Note: the PDK is modified. The flow below ran on IHP SG13G2 with a modified .lib file, in which the cells' delays, pin capacitances and power were randomly rescaled. The results are therefore not those of the original IHP SG13G2. The other PDK files (.lef, .gds, wire RC) are unchanged.

<file path="config.mk">
export PLATFORM = ihp-sg13g2
export DESIGN_NAME = call_stack
export DESIGN_NICKNAME = d
export VERILOG_FILES = /design/src/rtl/gumnut_stack_pkg.sv /design/src/rtl/stack_regfile.sv /design/src/rtl/call_stack.sv
export SDC_FILE = /design/constraint.sdc
export NUM_CORES = 1
export LEC_CHECK = 0
export BUFFER_PORTS_ARGS = -buffer_cell sg13g2_buf_2
export CAP_MARGIN = 20
export CELL_PAD_IN_SITES_DETAIL_PLACEMENT = 0
export CELL_PAD_IN_SITES_GLOBAL_PLACEMENT = 1
export CORE_MARGIN = 25
export CORE_UTILIZATION = 47
export CTS_CLUSTER_SIZE = 8
export DETAILED_ROUTE_END_ITERATION = 7
export GPL_ROUTABILITY_DRIVEN = 0
export LIB_FILES = /design/modified/sg13g2_stdcell_typ_1p20V_25C.lib
export PLACE_DENSITY = 0.91
export SKIP_LAST_GASP = 1
export SLEW_MARGIN = 20
export SYNTH_ARGS = -nofsm -noshare
export SYNTH_HDL_FRONTEND = slang
export SYNTH_SLANG_ARGS = --single-unit
</file>
<file path="constraint.sdc">
create_clock -name clk -period 2.02 [get_ports clk]
set_clock_uncertainty 0.05 [all_clocks]
set_input_delay 0.404 -clock clk [delete_from_list [all_inputs] [get_ports clk]]
set_output_delay 0.404 -clock clk [all_outputs]
set_load 0.05 [all_outputs]
</file>
<file path="src/rtl/gumnut_stack_pkg.sv">
// gumnut_stack_pkg: shared op encoding and width helpers for the return-address stack
package gumnut_stack_pkg;
  typedef enum logic [2:0] {STK_IDLE, STK_PUSH, STK_POP, STK_REPL, STK_FLUSH} stk_op_e;
  function automatic int ptr_w(input int depth);
    return $clog2(depth);
  endfunction
  function automatic int cnt_w(input int depth);
    return $clog2(depth + 1);
  endfunction
endpackage

</file>
<file path="src/rtl/stack_regfile.sv">
// stack_regfile: DEPTH x WIDTH storage, one sync write port, two async read ports, no reset
module stack_regfile #(
  parameter int WIDTH = 12,
  parameter int DEPTH = 8,
  parameter int PW = $clog2(DEPTH)
) (
  input  logic             clk,
  input  logic             we_i,
  input  logic [PW-1:0]    waddr_i,
  input  logic [WIDTH-1:0] wdata_i,
  input  logic [PW-1:0]    raddr0_i,
  input  logic [PW-1:0]    raddr1_i,
  output logic [WIDTH-1:0] rdata0_o,
  output logic [WIDTH-1:0] rdata1_o
);
  logic [WIDTH-1:0] mem [DEPTH];
  always_ff @(posedge clk) begin
    if (we_i) mem[waddr_i] <= wdata_i;
  end
  assign rdata0_o = mem[raddr0_i];
  assign rdata1_o = mem[raddr1_i];
endmodule

</file>
<file path="src/rtl/call_stack.sv">
// call_stack: parametrised return-address stack with replace, flush, status and sticky error flags
module call_stack import gumnut_stack_pkg::*; #(
  parameter int WIDTH    = 12,
  parameter int DEPTH    = 8,
  parameter bit OVF_WRAP = 1'b0
) (
  input  logic                      clk,
  input  logic                      rst,
  input  logic                      cen,
  input  logic                      push_i,
  input  logic                      pop_i,
  input  logic                      flush_i,
  input  logic                      clr_err_i,
  input  logic [WIDTH-1:0]          pc_i,
  output logic [WIDTH-1:0]          top_o,
  output logic [cnt_w(DEPTH)-1:0]   count_o,
  output logic                      empty_o,
  output logic                      full_o,
  output logic                      ovf_o,
  output logic                      unf_o
);
  localparam int PW = ptr_w(DEPTH);
  localparam int CW = cnt_w(DEPTH);
  logic [PW-1:0]    wp_q, wp_d, waddr;
  logic [CW-1:0]    cnt_q, cnt_d;
  logic [WIDTH-1:0] top_q, top_d, rd_top, rd_next;
  logic             ovf_q, ovf_d, unf_q, unf_d, we, do_push, do_pop;
  stk_op_e          op;
  stack_regfile #(.WIDTH(WIDTH), .DEPTH(DEPTH), .PW(PW)) u_rf (
    .clk      (clk),
    .we_i     (we),
    .waddr_i  (waddr),
    .wdata_i  (pc_i),
    .raddr0_i (wp_q - PW'(1)),
    .raddr1_i (wp_q - PW'(2)),
    .rdata0_o (rd_top),
    .rdata1_o (rd_next)
  );
  assign empty_o = cnt_q == '0;
  assign full_o  = cnt_q == CW'(DEPTH);
  // A replace on an empty stack degenerates to a plain push.
  always_comb begin
    op      = flush_i ? STK_FLUSH : (push_i && pop_i && !empty_o) ? STK_REPL :
              push_i ? STK_PUSH : pop_i ? STK_POP : STK_IDLE;
    do_push = op == STK_PUSH && (!full_o || OVF_WRAP);
    do_pop  = op == STK_POP && !empty_o;
    we      = cen && (do_push || op == STK_REPL);
    waddr   = op == STK_REPL ? wp_q - PW'(1) : wp_q;
    wp_d    = !cen ? wp_q : op == STK_FLUSH ? '0 : do_push ? wp_q + PW'(1) :
              do_pop ? wp_q - PW'(1) : wp_q;
    cnt_d   = !cen ? cnt_q : op == STK_FLUSH ? '0 : (do_push && !full_o) ? cnt_q + CW'(1) :
              do_pop ? cnt_q - CW'(1) : cnt_q;
    // Holding cycles re-read mem[wp-1], which always equals the registered top.
    top_d   = !cen ? top_q : op == STK_FLUSH ? '0 : (do_push || op == STK_REPL) ? pc_i :
              do_pop ? (cnt_q >= CW'(2) ? rd_next : '0) : empty_o ? '0 : rd_top;
    ovf_d   = !cen ? ovf_q : (ovf_q && !clr_err_i) || (op == STK_PUSH && full_o);
    unf_d   = !cen ? unf_q : (unf_q && !clr_err_i) || (op == STK_POP && empty_o);
  end
  always_ff @(posedge clk or negedge rst) begin
    if (!rst) begin
      wp_q  <= '0;
      cnt_q <= '0;
      top_q <= '0;
      ovf_q <= 1'b0;
      unf_q <= 1'b0;
    end else begin
      wp_q  <= wp_d;
      cnt_q <= cnt_d;
      top_q <= top_d;
      ovf_q <= ovf_d;
      unf_q <= unf_d;
    end
  end
  assign top_o   = top_q;
  assign count_o = cnt_q;
  assign ovf_o   = ovf_q;
  assign unf_o   = unf_q;
endmodule
</file>
<file path="ihp-sg13g2_excerpts/config.mk">
# Some lines of ihp-sg13g2/config.mk
# The design's config.mk overrides what is set with ?=.
export DONT_USE_CELLS += \
sg13g2_lgcp_1 \
sg13g2_sighold \
sg13g2_slgcp_1 \
sg13g2_dfrbp_2
export CORE_MARGIN ?= 17.5
export PLACE_DENSITY ?= 0.65
export MIN_ROUTING_LAYER    ?= Metal2
export MAX_ROUTING_LAYER    ?= Metal5
</file>
<file path="ihp-sg13g2_excerpts/tech.lef">
# Some lines of ihp-sg13g2/lef/sg13g2_tech.lef
LAYER Metal1
  TYPE ROUTING ;
  DIRECTION HORIZONTAL ;
  PITCH 0.42 ;
  WIDTH 0.16 ;
END Metal1
LAYER Metal2
  TYPE ROUTING ;
  DIRECTION VERTICAL ;
  PITCH 0.48 ;
  WIDTH 0.20 ;
END Metal2
LAYER Metal3
  TYPE ROUTING ;
  DIRECTION HORIZONTAL ;
  PITCH 0.42 ;
  WIDTH 0.20 ;
END Metal3
LAYER Metal4
  TYPE ROUTING ;
  DIRECTION VERTICAL ;
  PITCH 0.48 ;
  WIDTH 0.20 ;
END Metal4
LAYER Metal5
  TYPE ROUTING ;
  DIRECTION HORIZONTAL ;
  PITCH 0.42 ;
  WIDTH 0.20 ;
END Metal5
# Some lines of ihp-sg13g2/lef/sg13g2_stdcell.lef
SITE CoreSite
  CLASS CORE ;
  SIZE 0.48 BY 3.78 ;
END CoreSite
</file>
<file path="ihp-sg13g2_excerpts/setRC.tcl">
# Some lines of ihp-sg13g2/setRC.tcl
# Resistance in kohm and capacitance in pF, per um of wire. Final timing uses extracted values instead.
set_layer_rc -layer Metal2 -resistance 2.53519E-03 -capacitance 1.69121E-04
set_layer_rc -layer Metal3 -resistance 1.54329E-03 -capacitance 1.82832E-04
set_layer_rc -layer Metal4 -resistance 6.31424E-04 -capacitance 1.66454E-04
set_layer_rc -layer Metal5 -resistance 6.84051E-04 -capacitance 8.57431E-05
set_wire_rc -signal -resistance 2.07259E-03 -capacitance 1.73072E-04
set_wire_rc -clock -resistance 2.48603E-03 -capacitance 1.44812E-04
</file>
<file path="ihp-sg13g2_excerpts/modified/cells.lib">
/* Modified .lib (not the original IHP SG13G2 values) */
/* Excerpt of the modified library that the flow read. It holds, for a selection of cell families,
   the type with the most instances after synthesis of the first run. It also covers part of the
   worst setup path after synthesis of the first run. Some of that path's arcs have their delay
   table, with only the index points near the path's slews and loads. Of an arc's conditions, only
   those that set its delay on the path are kept. Further tables are examples, with their first few
   index points only. Everything else is left out. */
/* /design/modified/sg13g2_stdcell_typ_1p20V_25C.lib (modified) */
library (sg13g2_stdcell_typ_1p20V_25C) {
  delay_model : table_lookup;
  capacitive_load_unit (1,pf);
  leakage_power_unit : "1pW";
  time_unit : "1ns";
  voltage_unit : "1V";
  input_threshold_pct_fall : 50;
  input_threshold_pct_rise : 50;
  nom_voltage : 1.2;
  output_threshold_pct_fall : 50;
  output_threshold_pct_rise : 50;
  slew_lower_threshold_pct_fall : 20;
  slew_lower_threshold_pct_rise : 20;
  slew_upper_threshold_pct_fall : 80;
  slew_upper_threshold_pct_rise : 80;
  power_lut_template (POWER_7x7ds1) {
    variable_1 : input_transition_time;
    variable_2 : total_output_net_capacitance;
  }
  lu_table_template (TIMING_DELAY_7x7ds1) {
    variable_1 : input_net_transition;
    variable_2 : total_output_net_capacitance;
  }
  power_lut_template (passive_POWER_7x1ds1) {
    variable_1 : input_transition_time;
  }
  cell (sg13g2_a221oi_1) {
    area : 14.5152;
    cell_leakage_power : 220.998;
    pin (Y) {
      direction : "output";
      function : "!((A1*A2)+(B1*B2)+C1)";
      timing () {
        related_pin : "A1";
        timing_sense : negative_unate;
        timing_type : combinational;
        cell_rise (TIMING_DELAY_7x7ds1) {
          index_1 ("0.0186, 0.0966, 0.174");
          index_2 ("0.001, 0.0234");
          values ( \
            "0.166592, 0.479466", \
            "0.210814, 0.526968", \
            "0.241505, 0.562775" \
          );
        }
      }
      internal_power () {
        related_pin : "C1";
        rise_power (POWER_7x7ds1) {
          index_1 ("0.0186, 0.0966, 0.174");
          index_2 ("0.001, 0.0234");
          values ( \
            "0.00250409, 0.00271404", \
            "0.00240781, 0.00255346", \
            "0.00249825, 0.00255679" \
          );
        }
      }
    }
    pin (A1) {
      direction : "input";
      capacitance : 0.00379718;
      rise_capacitance : 0.0037648;
      fall_capacitance : 0.00382957;
    }
    pin (A2) {
      direction : "input";
      capacitance : 0.00384316;
      rise_capacitance : 0.00390497;
      fall_capacitance : 0.00378136;
    }
    pin (B1) {
      direction : "input";
      capacitance : 0.0037434;
      rise_capacitance : 0.00373275;
      fall_capacitance : 0.00375405;
    }
    pin (B2) {
      direction : "input";
      capacitance : 0.00386636;
      rise_capacitance : 0.00394912;
      fall_capacitance : 0.0037836;
    }
    pin (C1) {
      direction : "input";
      capacitance : 0.00365555;
      rise_capacitance : 0.00375471;
      fall_capacitance : 0.00355639;
    }
  }
  cell (sg13g2_and3_1) {
    area : 12.7008;
    cell_leakage_power : 275.725;
    pin (X) {
      direction : "output";
      function : "(A*B*C)";
      timing () {
        related_pin : "A";
        timing_sense : positive_unate;
        timing_type : combinational;
        cell_rise (TIMING_DELAY_7x7ds1) {
          index_1 ("0.0186, 0.0966");
          index_2 ("0.001, 0.0234");
          values ( \
            "0.138447, 0.254882", \
            "0.187418, 0.30464" \
          );
        }
      }
    }
    pin (A) {
      direction : "input";
      capacitance : 0.00337251;
      rise_capacitance : 0.00336304;
      fall_capacitance : 0.00338196;
    }
    pin (B) {
      direction : "input";
      capacitance : 0.00334417;
      rise_capacitance : 0.00340018;
      fall_capacitance : 0.00328815;
    }
    pin (C) {
      direction : "input";
      capacitance : 0.0033549;
      rise_capacitance : 0.00342689;
      fall_capacitance : 0.00328291;
    }
  }
  cell (sg13g2_buf_1) {
    area : 7.2576;
    cell_leakage_power : 163.269;
    pin (X) {
      direction : "output";
      function : "A";
    }
    pin (A) {
      direction : "input";
      capacitance : 0.0026708;
      rise_capacitance : 0.00270542;
      fall_capacitance : 0.00263618;
    }
  }
  cell (sg13g2_buf_4) {
    area : 14.5152;
    pin (X) {
      direction : "output";
      function : "A";
      timing () {
        related_pin : "A";
        timing_sense : positive_unate;
        timing_type : combinational;
        cell_rise (TIMING_DELAY_7x7ds1) {
          index_1 ("0.0186, 0.0966, 0.174");
          index_2 ("0.001, 0.0936, 0.156");
          values ( \
            "0.0765317, 0.15819, 0.205734", \
            "0.121567, 0.204502, 0.251799", \
            "0.153435, 0.239041, 0.286155" \
          );
        }
      }
    }
    pin (A) {
      direction : "input";
      capacitance : 0.00436854;
      rise_capacitance : 0.00455386;
      fall_capacitance : 0.00418323;
    }
  }
  cell (sg13g2_dfrbpq_1) {
    area : 48.9888;
    cell_leakage_power : 796.405;
    pin (Q) {
      direction : "output";
      function : "IQ";
      timing () {
        related_pin : "CLK";
        timing_sense : non_unate;
        timing_type : rising_edge;
        cell_rise (TIMING_DELAY_7x7ds1) {
          index_1 ("0.0186, 0.0966");
          index_2 ("0.039, 0.0648, 0.108");
          values ( \
            "0.405254, 0.515215, 0.698115", \
            "0.463795, 0.573208, 0.756229" \
          );
        }
      }
    }
    pin (CLK) {
      direction : "input";
      capacitance : 0.00340671;
      rise_capacitance : 0.0036523;
      fall_capacitance : 0.00312018;
      internal_power () {
        rise_power (passive_POWER_7x1ds1) {
          index_1 ("0.0186, 0.0966");
          values ( \
            "0.00916884, 0.00884821" \
          );
        }
      }
    }
    pin (D) {
      direction : "input";
      capacitance : 0.00174613;
      rise_capacitance : 0.00173372;
      fall_capacitance : 0.00175856;
    }
    pin (RESET_B) {
      direction : "input";
      capacitance : 0.00625659;
      rise_capacitance : 0.00626881;
      fall_capacitance : 0.00624641;
    }
    ff (IQ,IQN) {
      clear : "RESET_B'";
      clocked_on : "CLK";
      next_state : "D";
    }
  }
  cell (sg13g2_inv_1) {
    area : 5.4432;
    cell_leakage_power : 71.8236;
    pin (Y) {
      direction : "output";
      function : "!(A)";
    }
    pin (A) {
      direction : "input";
      capacitance : 0.00355564;
      rise_capacitance : 0.00361981;
      fall_capacitance : 0.00349148;
    }
  }
  cell (sg13g2_inv_4) {
    area : 10.8864;
    pin (Y) {
      direction : "output";
      function : "!(A)";
      timing () {
        related_pin : "A";
        timing_sense : negative_unate;
        timing_type : combinational;
        cell_fall (TIMING_DELAY_7x7ds1) {
          index_1 ("0.0186, 0.0966, 0.174");
          index_2 ("0.001, 0.0936");
          values ( \
            "0.0216319, 0.095912", \
            "0.0425338, 0.15651", \
            "0.0531121, 0.201664" \
          );
        }
      }
    }
    pin (A) {
      direction : "input";
      capacitance : 0.0139142;
      rise_capacitance : 0.0141637;
      fall_capacitance : 0.0136646;
    }
  }
  cell (sg13g2_mux2_1) {
    area : 18.144;
    cell_leakage_power : 288.217;
    pin (X) {
      direction : "output";
      function : "(!S*A0)+(S*A1)";
      timing () {
        related_pin : "S";
        timing_sense : negative_unate;
        timing_type : combinational;
        when : "(A0 * !A1)";
        cell_fall (TIMING_DELAY_7x7ds1) {
          index_1 ("0.0186, 0.0966, 0.174, 0.3294");
          index_2 ("0.001, 0.0234");
          values ( \
            "0.216227, 0.319307", \
            "0.268308, 0.371275", \
            "0.301495, 0.404279", \
            "0.3491, 0.45203" \
          );
        }
      }
      internal_power () {
        related_pin : "S";
        rise_power (POWER_7x7ds1) {
          index_1 ("0.0186, 0.0966");
          index_2 ("0.001, 0.0234");
          values ( \
            "0.00835063, 0.00870078", \
            "0.0082666, 0.00859899" \
          );
        }
      }
    }
    pin (A0) {
      direction : "input";
      capacitance : 0.00266933;
      rise_capacitance : 0.00271009;
      fall_capacitance : 0.00262856;
    }
    pin (A1) {
      direction : "input";
      capacitance : 0.00276923;
      rise_capacitance : 0.00280982;
      fall_capacitance : 0.00272863;
    }
    pin (S) {
      direction : "input";
      capacitance : 0.0048483;
      rise_capacitance : 0.00489273;
      fall_capacitance : 0.00480387;
    }
  }
  cell (sg13g2_nand3_1) {
    area : 9.072;
    pin (Y) {
      direction : "output";
      function : "!(A*B*C)";
      timing () {
        related_pin : "C";
        timing_sense : negative_unate;
        timing_type : combinational;
        cell_rise (TIMING_DELAY_7x7ds1) {
          index_1 ("0.0186, 0.0966");
          index_2 ("0.001, 0.0234, 0.039");
          values ( \
            "0.0269925, 0.0824689, 0.119919", \
            "0.0531081, 0.120049, 0.158279" \
          );
        }
      }
    }
    pin (A) {
      direction : "input";
      capacitance : 0.00345572;
      rise_capacitance : 0.00349889;
      fall_capacitance : 0.00341256;
    }
    pin (B) {
      direction : "input";
      capacitance : 0.00361139;
      rise_capacitance : 0.00373789;
      fall_capacitance : 0.00348488;
    }
    pin (C) {
      direction : "input";
      capacitance : 0.003575;
      rise_capacitance : 0.0037203;
      fall_capacitance : 0.00342971;
    }
  }
  cell (sg13g2_nand4_1) {
    area : 10.8864;
    cell_leakage_power : 104.392;
    pin (Y) {
      direction : "output";
      function : "!(A*B*C*D)";
    }
    pin (A) {
      direction : "input";
      capacitance : 0.00344524;
      rise_capacitance : 0.00348296;
      fall_capacitance : 0.0034075;
    }
    pin (B) {
      direction : "input";
      capacitance : 0.00361241;
      rise_capacitance : 0.00372838;
      fall_capacitance : 0.00349643;
    }
    pin (C) {
      direction : "input";
      capacitance : 0.00363488;
      rise_capacitance : 0.0037661;
      fall_capacitance : 0.00350366;
    }
    pin (D) {
      direction : "input";
      capacitance : 0.00359921;
      rise_capacitance : 0.00374552;
      fall_capacitance : 0.0034529;
    }
  }
  cell (sg13g2_nor2_1) {
    area : 7.2576;
    cell_leakage_power : 160.042;
    pin (Y) {
      direction : "output";
      function : "!(A+B)";
    }
    pin (A) {
      direction : "input";
      capacitance : 0.00374004;
      rise_capacitance : 0.00370498;
      fall_capacitance : 0.00377509;
    }
    pin (B) {
      direction : "input";
      capacitance : 0.00359044;
      rise_capacitance : 0.00368111;
      fall_capacitance : 0.00349977;
    }
  }
  cell (sg13g2_nor4_2) {
    area : 21.7728;
    pin (Y) {
      direction : "output";
      function : "!(A+B+C+D)";
      timing () {
        related_pin : "C";
        timing_sense : negative_unate;
        timing_type : combinational;
        cell_rise (TIMING_DELAY_7x7ds1) {
          index_1 ("0.0186, 0.0966");
          index_2 ("0.001, 0.0468");
          values ( \
            "0.122596, 0.491118", \
            "0.154321, 0.526123" \
          );
        }
      }
    }
    pin (A) {
      direction : "input";
      capacitance : 0.00708342;
      rise_capacitance : 0.00700159;
      fall_capacitance : 0.00716524;
    }
    pin (B) {
      direction : "input";
      capacitance : 0.00703211;
      rise_capacitance : 0.00701077;
      fall_capacitance : 0.00705344;
    }
    pin (C) {
      direction : "input";
      capacitance : 0.00697663;
      rise_capacitance : 0.00701118;
      fall_capacitance : 0.00694208;
    }
    pin (D) {
      direction : "input";
      capacitance : 0.00680678;
      rise_capacitance : 0.00703398;
      fall_capacitance : 0.00657959;
    }
  }
  cell (sg13g2_o21ai_1) {
    area : 9.072;
    cell_leakage_power : 169.698;
    pin (Y) {
      direction : "output";
      function : "!((A1+A2)*B1)";
      timing () {
        related_pin : "A1";
        timing_sense : negative_unate;
        timing_type : combinational;
        cell_rise (TIMING_DELAY_7x7ds1) {
          index_1 ("0.0186, 0.0966, 0.174");
          index_2 ("0.001, 0.0234");
          values ( \
            "0.0574837, 0.192319", \
            "0.0819995, 0.220188", \
            "0.0979402, 0.244038" \
          );
        }
      }
    }
    pin (A1) {
      direction : "input";
      capacitance : 0.00431558;
      rise_capacitance : 0.00443415;
      fall_capacitance : 0.00419702;
    }
    pin (A2) {
      direction : "input";
      capacitance : 0.00427597;
      rise_capacitance : 0.00451525;
      fall_capacitance : 0.00403668;
    }
    pin (B1) {
      direction : "input";
      capacitance : 0.00410833;
      rise_capacitance : 0.00422351;
      fall_capacitance : 0.00399314;
    }
  }
  cell (sg13g2_or3_2) {
    area : 14.5152;
    cell_leakage_power : 192.535;
    pin (X) {
      direction : "output";
      function : "(A+B+C)";
    }
    pin (A) {
      direction : "input";
      capacitance : 0.00243055;
      rise_capacitance : 0.00243834;
      fall_capacitance : 0.00242275;
    }
    pin (B) {
      direction : "input";
      capacitance : 0.00237025;
      rise_capacitance : 0.00240295;
      fall_capacitance : 0.00233754;
    }
    pin (C) {
      direction : "input";
      capacitance : 0.00225291;
      rise_capacitance : 0.0023453;
      fall_capacitance : 0.00216051;
    }
  }
  cell (sg13g2_or4_1) {
    area : 14.5152;
    pin (X) {
      direction : "output";
      function : "(A+B+C+D)";
      timing () {
        related_pin : "B";
        timing_sense : positive_unate;
        timing_type : combinational;
        cell_rise (TIMING_DELAY_7x7ds1) {
          index_1 ("0.0186, 0.0966");
          index_2 ("0.001, 0.0234, 0.039");
          values ( \
            "0.0914744, 0.184999, 0.245196", \
            "0.14813, 0.242141, 0.302271" \
          );
        }
      }
    }
    pin (A) {
      direction : "input";
      capacitance : 0.00243258;
      rise_capacitance : 0.00244496;
      fall_capacitance : 0.0024202;
    }
    pin (B) {
      direction : "input";
      capacitance : 0.00234732;
      rise_capacitance : 0.00238032;
      fall_capacitance : 0.00231434;
    }
    pin (C) {
      direction : "input";
      capacitance : 0.00231653;
      rise_capacitance : 0.00236445;
      fall_capacitance : 0.00226861;
    }
    pin (D) {
      direction : "input";
      capacitance : 0.00223935;
      rise_capacitance : 0.00233738;
      fall_capacitance : 0.00214133;
    }
  }
  cell (sg13g2_tiehi) {
    area : 7.2576;
    cell_leakage_power : 132.971;
    pin (L_HI) {
      direction : "output";
      function : "1";
    }
  }
  cell (sg13g2_xnor2_1) {
    area : 14.5152;
    cell_leakage_power : 420.697;
    pin (Y) {
      direction : "output";
      function : "!(A^B)";
      timing () {
        related_pin : "A";
        timing_sense : non_unate;
        timing_type : combinational;
        cell_rise (TIMING_DELAY_7x7ds1) {
          index_1 ("0.0186, 0.0966, 0.174");
          index_2 ("0.001, 0.0234, 0.039");
          values ( \
            "0.0543961, 0.186415, 0.276347", \
            "0.0819378, 0.218583, 0.308879", \
            "0.0990472, 0.246367, 0.337443" \
          );
        }
      }
    }
    pin (A) {
      direction : "input";
      capacitance : 0.00668993;
      rise_capacitance : 0.00672943;
      fall_capacitance : 0.00665043;
    }
    pin (B) {
      direction : "input";
      capacitance : 0.00605509;
      rise_capacitance : 0.00608044;
      fall_capacitance : 0.00602974;
    }
  }
}
</file>
# results with the modified .lib
# Cells and area after synthesis of the first run, for the excerpt's cell types
# lib_cell n area_um2
set synth_cell_usage {}
lappend synth_cell_usage {mux2_1 139 2522.0}
lappend synth_cell_usage {dfrbpq_1 117 5731.7}
lappend synth_cell_usage {buf_1 41 297.6}
lappend synth_cell_usage {nor2_1 31 225.0}
lappend synth_cell_usage {o21ai_1 25 226.8}
lappend synth_cell_usage {a221oi_1 23 333.8}
lappend synth_cell_usage {nand4_1 11 119.8}
lappend synth_cell_usage {nand3_1 10 90.7}
lappend synth_cell_usage {and3_1 9 114.3}
lappend synth_cell_usage {buf_4 8 116.1}
lappend synth_cell_usage {xnor2_1 6 87.1}
lappend synth_cell_usage {inv_1 6 32.7}
lappend synth_cell_usage {nor4_2 2 43.5}
lappend synth_cell_usage {or3_2 1 14.5}
lappend synth_cell_usage {or4_1 1 14.5}
lappend synth_cell_usage {inv_4 1 10.9}
lappend synth_cell_usage {tiehi 1 7.3}
lappend synth_cell_usage {{other types (18)} 114 1998.6}
lappend synth_cell_usage {total 546 11986.9}

# Cell delays on the worst setup path before layout of the first run
# Ideal clock, no wire load.
dict set report synth_launch {
  path_type {register to register}
  launch_clock_arrival_ns 0.0000
}
# lib_cell arc edge_in_out input_slew_ns output_load_pF arc_delay_ns
set synth_arcs {}
lappend synth_arcs {dfrbpq_1 {CLK to Q} {rise to rise} 0.0000 0.0705 0.5253}
lappend synth_arcs {buf_16 {A to X} {rise to rise} 0.4463 0.0302 0.1928}
lappend synth_arcs {or4_1 {B to X} {rise to rise} 0.0440 0.0103 0.1487}
lappend synth_arcs {buf_8 {A to X} {rise to rise} 0.0865 0.0448 0.1147}
lappend synth_arcs {inv_4 {A to Y} {rise to fall} 0.0413 0.0604 0.0828}
lappend synth_arcs {nor4_2 {C to Y} {fall to rise} 0.0729 0.0159 0.2650}
lappend synth_arcs {mux2_1 {S to X} {rise to fall} 0.2658 0.0069 0.3565}
lappend synth_arcs {nand3_1 {C to Y} {fall to rise} 0.0729 0.0143 0.0830}
lappend synth_arcs {buf_4 {A to X} {rise to rise} 0.0832 0.0489 0.1567}
lappend synth_arcs {mux2_1 {S to X} {rise to fall} 0.0715 0.0018 0.2550}
dict set report synth_capture {
  arrival_ns 2.1806
  required_ns 1.7723
  path_slack_ns -0.4083
}

# results with the modified .lib
==> results of run 1 <==
cell usage in the layout, fill, tap and decap left out:
| cell | count |
|---|---|
| o21ai_1 | 25 |
| or3_2 | 1 |
| buf_8 | 44 |
| and2_2 | 1 |
| mux2_1 | 137 |
| buf_1 | 72 |
| xor2_1 | 1 |
| inv_8 | 1 |
| tiehi | 96 |
| nor2b_2 | 2 |
| dfrbpq_2 | 5 |
| a22oi_1 | 22 |
| nand3_1 | 10 |
| buf_16 | 16 |
| xnor2_1 | 6 |
| buf_4 | 13 |
| buf_2 | 66 |
| a21oi_1 | 16 |
| nor2b_1 | 6 |
| and2_1 | 3 |
| nor4_2 | 2 |
| a221oi_1 | 23 |
| mux2_2 | 2 |
| nor4_1 | 1 |
| and4_2 | 1 |
| nor3_1 | 3 |
| nand2_1 | 7 |
| or4_1 | 1 |
| nand4_1 | 11 |
| nand2b_1 | 8 |
| a21oi_2 | 2 |
| a21o_1 | 6 |
| nor3_2 | 1 |
| dfrbpq_1 | 112 |
| nor2_1 | 31 |
| or3_1 | 1 |
| inv_1 | 17 |
| mux4_1 | 26 |
| and3_1 | 9 |
repair_timing:
action / in CTS / in global routing
hold buffers: 0 / 0
resized for setup: 4 / 19
setup buffers: 3 / 10
pin swaps: 2 / 6
setup endpoints to repair: 11 / 76
per-stage QoR:
stage	TNS (ns)	setup WS, ns	total power, mW	hold WS [ns]	instance area [µm²]
floorplan	-8.44	-0.112	6.25	0.444	12700
global placement	-1.04	-0.0972	6.94	0.344	13500
detailed placement	-1.93	-0.140	7.07	0.341	13500
CTS	0	0.00854	10.6	0.171	15100
global route	-0.510	-0.0468	11.1	0.174	15200
finish	0	0.0311	10.7	0.186	15200
final cells by class:
type / instances / area, µm² / area share [%]
Clock buffer: 49 / 1500 / 9.87
Multi-Input combinational cell: 365 / 5620 / 36.9
Tie cell: 96 / 697 / 4.57
Inverter: 7 / 50.8 / 0.333
Sequential cell: 117 / 5740 / 37.7
Clock inverter: 11 / 59.9 / 0.393
Timing Repair Buffer: 162 / 1570 / 10.3
power by group:
part	internal (mW)	switching [mW]
clock network	2.35	1.08
registers	3.53	0.451
logic	1.63	1.62
worst min path at each step:
| stage | startpoint | to | cells after the start |
|---|---|---|---|
| CTS | clr_err_i | ovf_o | 4 |
| global placement | ovf_o | ovf_o | 2 |
| floorplan | u_rf.mem[2][7] | u_rf.mem[2][7] | 1 |
| detailed placement | ovf_o | ovf_o | 2 |
| finish | clr_err_i | ovf_o | 4 |
| global route | clr_err_i | ovf_o | 4 |
sequential cells by signal, indices dropped and copies added, names as in the netlist:
name and flops:
wp_q 3, u_rf.mem 96, top_o 12, unf_o 1
ovf_o 1, count_o 4
logic make-up after synthesis:
| logic type | Yosys count |
|---|---|
| muxes | 165 |
| buffers and inverters | 63 |
| other | 1 |
| AOI/OAI and AO/OA | 94 |
| DFF | 117 |
| xor gates and xnor gates | 7 |
| and+or+nand+nor | 99 |
critical path: stages (launching register included):
cell and delay [ns]:
dfrbpq_2 0.28, or4_1 0.29, buf_4 0.12, inv_8 0.04, nor4_2 0.04, buf_2 0.13, mux2_1 0.24, nand3_1 0.18
buf_1 0.16, mux2_1 0.26
routing by layer:
metal | GRT usage (%) | vias up
Metal1 | - | 2612
Metal2 | 19.3 | 2577
Metal3 | 12.7 | 217
Metal4 | 0.186 | 4
Metal5 | 0 | -
==> key figures, run 1 <==
Timing
  • Max Slew Vio Count: 0
  • Period utilization: slightly below 100%
  • Max-fanout violation count: 1
  • Worst Max-Slew Pin Slew: 0.387 ns
  • Slew headroom: 84.6%
  • Fmax: slightly above 500 MHz
  • RSZ-0062 raised after global routing: true
  • Final Hold Viols: 0
  • Final setup viols: 0
  • Final critical-path required period: ~2 ns

Clock network
  • Clock slew at reported path FFs: 0.03 ns
  • CTS tree: done
  • Clock root buffer: buf_8
  • Worst-Skew Late Latency: 0.43 ns
  • CTS Buffer Depth: 3
  • H-tree depth: 5
  • Clk sinks: around 120
  • CTS Buf Count: 49

Logic synthesis
  • Xor/xnor share of the synthesized area: 0.848%
  • Cell variety after synth: 35
  • Simple-gate portion of the synthesized area: 7.83%
  • Syn_area_per_cell: 22.0 µm²
  • Synth top area share: 47.8%
  • Largest family of logic cells by synthesized area: multiplexers
  • Compound-Gate Fraction of Synth Area: 8.71%
  • Post-synthesis mux area share: 29.3%
  • Sequential fraction of the synthesis area: 47.8%
  • Yosys reg bits: 117
  • Synth warn: 1
  • Mapped Area: 12000 µm²
  • Most used DFF post-synth: dfrbpq_1
  • Post-synth top cells: 139 x mux2_1, 117 x dfrbpq_1, 41 x buf_1
  • Top post-synthesis cells by area: dfrbpq_1 48%, mux2_1 21%, mux4_1 8.3%, a221oi_1 2.8%, buf_1 2.5%
  • Most common cell in the netlist: mux2_1
  • Syn Inst Count: 546
  • Yosys top cell by area: dfrbpq_1

Setup path
  • Worst Setup SP: count_o[0]
  • Worst r2r dst: u_rf.mem[6][10]
  • Critical path launch point type: register
  • Worst setup EP type: register
  • Crit path max fanout: 3
  • Reg2Reg Setup Slack: slightly above 0.03 ns
  • R2R Path Start: count_o[0]
  • Crit path capture: u_rf.mem[6][10]
  • WP data required: 2.19 ns
  • CP Data Arrival Time: 2.16 ns
  • Critical path class: register to register
  • Worst R2R Path Depth: 9

Drt
  • DRT antenna net count: 0
  • DR WL/cell: 32.7 µm
  • Metal3 wire len: between 10000 and 15000 µm
  • Metal4 wire len: ~1300 µm
  • DRC viols: 0
  • Metal2 wire length: 13500 µm
  • Detailed Route WL: approximately 26000 µm
  • Routed via count: 5410
  • Initial DRC Count: between 300 and 400
  • Vias per Instance: 6.70
  • Top sig layer: Metal5
  • Drt pass-1 iters: 5

Final layout
  • # diodes: 0
  • Post-Route Utilization: slightly above 60%
  • Share of cells above drive strength 1: 19.5%
  • Layout area overhead: 27.1%
  • Fin cells: 807
  • Fill count: between 1000 and 1500
  • Fin nets: 817

Global routing
  • Initial antenna violation count: 0
  • Largest net degree at the start of global routing: 17
  • Grt ovf: 0
  • First-pass GRT wire length: 40300 µm
  • Vias in the first global route: 5523
  • Total GRT Usage: 7.86%

Job
  • Max Cap Viol: 0

Die
  • Starting density of the core: 48.7%
  • # Taps: 0
  • Core region area: 24600 µm²
  • # rows: 41
  • Die footprint: 44000 µm²
  • Horiz. Die Dim: 210 µm
  • # IOs: 39
  • Die Y: 210 µm

Placement
  • Count of input and output buffers: 38
  • DP HPWL: 19000 µm
  • Cells after DPL: ~740

Pwr
  • Lkg Pwr: between 1000 and 1500 nW
  • Peak VDD IR: about 15 mV
  • Pwr/cell area: 700 nW/µm²

Outcome
  • Outcome: complete, but fails checks
  • Failing checks: fanout limit

Worst hold path
  • Min-Delay Path Class: input pin to register
No activity file was read; power rests on OpenSTA's default activity.
==> run 2, diff against run 1 <==
--- a/config.mk
+++ b/config.mk
@@ -7,15 +7,13 @@
 export LEC_CHECK = 0
 export BUFFER_PORTS_ARGS = -buffer_cell sg13g2_buf_2
 export CAP_MARGIN = 20
-export CELL_PAD_IN_SITES_DETAIL_PLACEMENT = 0
-export CELL_PAD_IN_SITES_GLOBAL_PLACEMENT = 1
 export CORE_MARGIN = 25
-export CORE_UTILIZATION = 47
+export CORE_UTILIZATION = 55
 export CTS_CLUSTER_SIZE = 8
 export DETAILED_ROUTE_END_ITERATION = 7
 export GPL_ROUTABILITY_DRIVEN = 0
 export LIB_FILES = /design/modified/sg13g2_stdcell_typ_1p20V_25C.lib
-export PLACE_DENSITY = 0.91
+export PLACE_DENSITY = 0.9
 export SKIP_LAST_GASP = 1
 export SLEW_MARGIN = 20
 export SYNTH_ARGS = -nofsm -noshare
# results with the modified .lib
==> key figures, run 2 (synthesized netlist as in run 1, its figures left out) <==
Outcome
  • Outcome: complete, but fails checks
  • Failing checks: fanout limit, setup timing

Final layout
  • Fin nets: ~830
  • Fill count: 736
  • Layout area overhead: 29.4%
  • # diodes: 0
  • Post-Route Utilization: 73.5%
  • Largest register FFs: 96
  • Commonest non-fill, non-tap cell in the layout: mux2_1
  • Most frequent cells in the layout: 137 x mux2_1, 112 x dfrbpq_1, 96 x tiehi
  • Share of cells above drive strength 1: 20.1%
  • Largest register by flop count: u_rf.mem

Clock network
  • CTS Buf Count: between 40 and 50
  • Worst-Skew Late Latency: around 0.45 ns
  • Clk sinks: 117
  • Hold buffers post-CTS: 0
  • Clock root buffer: buf_8
  • CTS tree: done
  • Clock slew at reported path FFs: 0.03 ns
  • CTS Buffer Depth: 3
  • H-tree depth: 5

Die
  • # rows: 38
  • Die Y: 198 µm
  • Starting density of the core: around 57%
  • Core region area: between 20000 and 25000 µm²
  • Horiz. Die Dim: slightly below 200 µm
  • # Taps: 0
  • # IOs: 39
  • Die footprint: 39100 µm²

Placement
  • Count of input and output buffers: 38
  • DP HPWL: 19400 µm

Drt
  • Initial DRC Count: 996
  • DRC viols: 0
  • DR WL/cell: 42.1 µm
  • Drt pass-1 iters: 5
  • DRT antenna net count: 0
  • Detailed Route WL: 34400 µm
  • Metal2 wire length: 15400 µm
  • Top sig layer: Metal5
  • Metal3 wire len: 13000 µm
  • Vias per Instance: approximately 7.7
  • Metal4 wire len: 5740 µm
  • Routed via count: 6322

Worst hold path
  • Min-Delay Path Class: input pin to register

Setup path
  • Worst setup EP type: register
  • Critical path class: register to register
  • Critical path launch point type: register
  • CP Data Arrival Time: 2.33 ns
  • WP data required: around 2.2 ns
  • Crit path max fanout: 3

Timing
  • Fmax: between 400 and 500 MHz
  • Max-fanout violation count: 1
  • Period utilization: 107%
  • RSZ-0062 raised after global routing: true
  • Final setup viols: 72
  • Final Hold Viols: 0
  • Worst Max-Slew Pin Slew: around 0.43 ns
  • Max Slew Vio Count: 0
  • Slew headroom: a little over 80%
  • WHS: 0.168 ns
  • Accumulated negative setup slack: -4.11 ns
  • Final critical-path required period: 2.16 ns
  • Post-route setup slack: -0.141 ns

Pwr
  • Lkg Pwr: 980 nW
  • Peak VDD IR: 9.55 mV
  • Pwr/cell area: 719 nW/µm²
  • Total Power: 11.2 mW

Global routing
  • Vias in the first global route: 5860
  • Grt ovf: 0
  • First-pass GRT wire length: 47100 µm
  • Largest net degree at the start of global routing: 17
  • Initial antenna violation count: 0
  • Total GRT Usage: 10.8%

Job
  • Max Cap Viol: 0
## run 2: changes by cell type in the layout (fill, tap and decap cells not counted)
cell / before / now
nor2b_1: 6 / 7
buf_1: 72 / 74
a21oi_1: 16 / 17
buf_4: 13 / 12
nor3_2: 1 / 2
nor2_2: 0 / 1
nor2b_2: 2 / 1
buf_16: 16 / 18
nor3_1: 3 / 2
buf_2: 66 / 63
buf_8: 44 / 53
a21oi_2: 2 / 1
nor2_1: 31 / 30
## run 2: stage by stage
step	instances	setup slack [ns]	instance area (µm²)
global placement	737	-0.0555	13500
detailed placement	737	-0.0935	13500
finish	816	-0.141	15500
floorplan	641	-0.112	12700
global route	816	-0.229	15500
CTS	806	-0.0779	15300
## run 2: final cells by class
cell class	count	area, µm²	share of cell area (%)
Inverter	7	50.8	0.327
Multi-Input combinational cell	365	5620	36.2
Tie cell	96	697	4.49
Timing Repair Buffer	171	1850	11.9
Clock buffer	49	1500	9.69
Sequential cell	117	5740	37.0
Clock inverter	11	59.9	0.386
## run 2: repair_timing
| action | 4_1_cts | 5_1_grt |
|---|---|---|
| resized for setup | 25 | 21 |
| hold endpoints to repair | 0 | 0 |
| setup buffers | 9 | 13 |
| pin swaps | 10 | 10 |
| endpoints found under the setup margin | 99 | 110 |
## run 2: path summary, 6_finish.rpt
path / endpoint / cells past startpoint / slack, ns / startpoint
max reg2reg: u_rf.mem[2][1] / 11 / -0.14 / count_o[3]
min: ovf_o / 4 / 0.17 / clr_err_i
max: u_rf.mem[2][1] / 11 / -0.14 / count_o[3]
min in group asynchronous: count_o[1] / 1 / 0.23 / rst
max in group asynchronous: top_o[6] / 2 / 1.18 / rst
min reg2reg: ovf_o / 2 / 0.36 / ovf_o
## run 2: critical path, cell delays in order (launching register included)
cell and delay [ns]:
dfrbpq_2 0.29, or4_1 0.33, buf_8 0.13, inv_8 0.04
nor4_2 0.04, buf_2 0.13, mux2_1 0.27, buf_1 0.12
nand3_1 0.09, buf_4 0.13, buf_8 0.10, mux2_1 0.24
## run 2: power by group
group	total, mW	switching [mW]	internal, mW
sequential	4.07	0.532	3.53
clock	3.50	1.15	2.35
combinational	3.59	1.90	1.70
total	11.2	3.58	7.58
## run 2: metal layers
metal	up-vias	track usage, %
Metal1	2623	-
Metal2	2920	28.1
Metal3	735	15.0
Metal4	44	1.97
Metal5	-	0
==> run 3, diff against run 2 <==
--- a/config.mk
+++ b/config.mk
@@ -6,14 +6,13 @@
 export NUM_CORES = 1
 export LEC_CHECK = 0
 export BUFFER_PORTS_ARGS = -buffer_cell sg13g2_buf_2
-export CAP_MARGIN = 20
 export CORE_MARGIN = 25
 export CORE_UTILIZATION = 55
 export CTS_CLUSTER_SIZE = 8
 export DETAILED_ROUTE_END_ITERATION = 7
 export GPL_ROUTABILITY_DRIVEN = 0
 export LIB_FILES = /design/modified/sg13g2_stdcell_typ_1p20V_25C.lib
-export PLACE_DENSITY = 0.9
+export PLACE_DENSITY = 0.87
 export SKIP_LAST_GASP = 1
 export SLEW_MARGIN = 20
 export SYNTH_ARGS = -nofsm -noshare
==> constraint.sdc (replaced) <==
create_clock -name clk -period 1.9 [get_ports clk]
set_clock_uncertainty 0.05 [all_clocks]
set_input_delay 0.38 -clock clk [delete_from_list [all_inputs] [get_ports clk]]
set_output_delay 0.38 -clock clk [all_outputs]
set_load 0.05 [all_outputs]
# results with the modified .lib
==> key figures, run 3 (synthesized netlist as in run 1, its figures left out) <==
Drt
  • Routed via count: 6014
  • DR WL/cell: 37.5 µm
  • Detailed Route WL: 30800 µm
  • DRC viols: 0
  • DRT antenna net count: 0
  • Initial DRC Count: between 800 and 900
  • Metal2 wire length: 15100 µm
  • Vias per Instance: 7.32
  • Drt pass-1 iters: 5
  • Metal3 wire len: ~12000 µm
  • Metal4 wire len: around 3600 µm

Die
  • Horiz. Die Dim: 198 µm
  • Die footprint: 39100 µm²
  • # Taps: 0
  • Die Y: 198 µm
  • # rows: 38
  • Starting density of the core: a little under three fifths
  • # IOs: 39
  • Core region area: roughly 21000 µm²

Timing
  • Worst Max-Slew Pin Slew: 0.348 ns
  • Fmax: 483 MHz
  • Final setup viols: 108
  • Max-fanout violation count: 1
  • Period utilization: 109%
  • Accumulated negative setup slack: -10.12 ns
  • RSZ-0062 raised after global routing: true
  • Slew headroom: 86.1%
  • Final critical-path required period: approximately 2.1 ns
  • Post-route setup slack: -0.170 ns
  • Final Hold Viols: 0
  • Max Slew Vio Count: 0
  • WHS: 0.152 ns

Clock network
  • CTS Buffer Depth: 3
  • Worst-Skew Late Latency: 0.43 ns
  • Clock root buffer: buf_8
  • CTS Buf Count: 49
  • H-tree depth: 5
  • Clk sinks: between 100 and 150
  • Clock slew at reported path FFs: about 0.030 ns
  • CTS tree: done

Global routing
  • Grt ovf: 0
  • First-pass GRT wire length: between 40000 and 50000 µm
  • Largest net degree at the start of global routing: 17
  • Vias in the first global route: 5694
  • Total GRT Usage: 9.96%
  • Initial antenna violation count: 0

Worst hold path
  • Min-Delay Path Class: input pin to register
  • Hold Path Depth: 4

Pwr
  • Peak VDD IR: just over 5 mV
  • Pwr/cell area: 754 nW/µm²
  • Total Power: 11.7 mW
  • Lkg Pwr: around 980 nW

Final layout
  • Layout area overhead: 29.4%
  • # diodes: 0
  • Fin area: 15500 µm²
  • Post-Route Utilization: 73.5%
  • Fin nets: 831
  • Fin cells: just over 800
  • Largest register FFs: 96
  • Share of cells above drive strength 1: 21.0%
  • Most frequent cells in the layout: 137 x mux2_1, 111 x dfrbpq_1, 96 x tiehi
  • Largest register by flop count: u_rf.mem
  • Commonest non-fill, non-tap cell in the layout: mux2_1

Placement
  • DP HPWL: 19300 µm
  • Pre-CTS WS: -0.187 ns
  • Cells after DPL: around 740
  • Count of input and output buffers: 38
  • Placed Area: 13600 µm²

Setup path
  • Worst R2R Path Depth: 10
  • Critical path class: register to register
  • Crit path max fanout: 8
  • CP Data Arrival Time: ~2.3 ns
  • Critical path launch point type: register
  • WP data required: between 2 and 2.5 ns
  • Worst setup EP type: register

Outcome
  • Outcome: complete, but fails checks
  • Failing checks: fanout limit, setup timing

Job
  • Max Cap Viol: 0
[run 3: changes by cell type in the layout (fill, tap and decap cells not counted), moves of 2 or more]
cell / previous run / this run
buf_2: 63 / 65
nor2b_1: 7 / 5
buf_4: 12 / 17
buf_8: 53 / 51
nor2b_2: 1 / 3
buf_16: 18 / 16
buf_1: 74 / 77
a21oi_1: 17 / 14
a21oi_2: 1 / 4
[run 3: area by class of cell]
type                            count  area, µm²
Clock buffer                       50       1510
Clock inverter                     11       59.9
Fill cell                         739       5590
Inverter                            7       50.8
Multi-Input combinational cell    365       5640
Sequential cell                   117       5740
Tie cell                           96        697
Timing Repair Buffer              176       1810
[run 3: where the power goes]
part	switching, mW	internal (mW)
Sequential	0.532	3.76
Clock	1.18	2.50
Combinational	1.87	1.85
Total	3.58	8.11
[run 3: worst max-delay path, stage by stage (launching register included)]
cell and delay [ns]:
dfrbpq_2 0.27, or4_1 0.28, buf_4 0.12, inv_8 0.04, nor4_2 0.05, buf_2 0.12, buf_1 0.09, mux2_1 0.24
nand3_1 0.20, buf_8 0.17, mux2_1 0.24
[run 3: layer usage]
metal | part of all wire (%) | vias up | track usage [%]
Metal1 | - | 2632 | -
Metal2 | 49 | 2879 | 26.6
Metal3 | 39 | 492 | 13.9
Metal4 | 12 | 11 | 0.884
Metal5 | 0.24 | - | 0
[run 3: worst paths after layout]
kind                       slack (ns)       start        endpoint
max reg2reg                     -0.17  count_o[0]  u_rf.mem[2][1]
min reg2reg                      0.35       ovf_o           ovf_o
min                              0.15   clr_err_i           ovf_o
min in group asynchronous        0.26         rst           ovf_o
max in group asynchronous        1.16         rst        top_o[4]
max                             -0.17  count_o[0]  u_rf.mem[2][1]
[run 3: timing repair]
item | 4_1_cts | 5_1_grt
hold buffers | 0 | 0
cloned | 0 | 0
setup buffers | 11 | 7
pin swaps | 8 | 4
gates resized for setup | 27 | 13
setup endpoints to repair | 109 | 116
hold endpoints to repair | 0 | 0
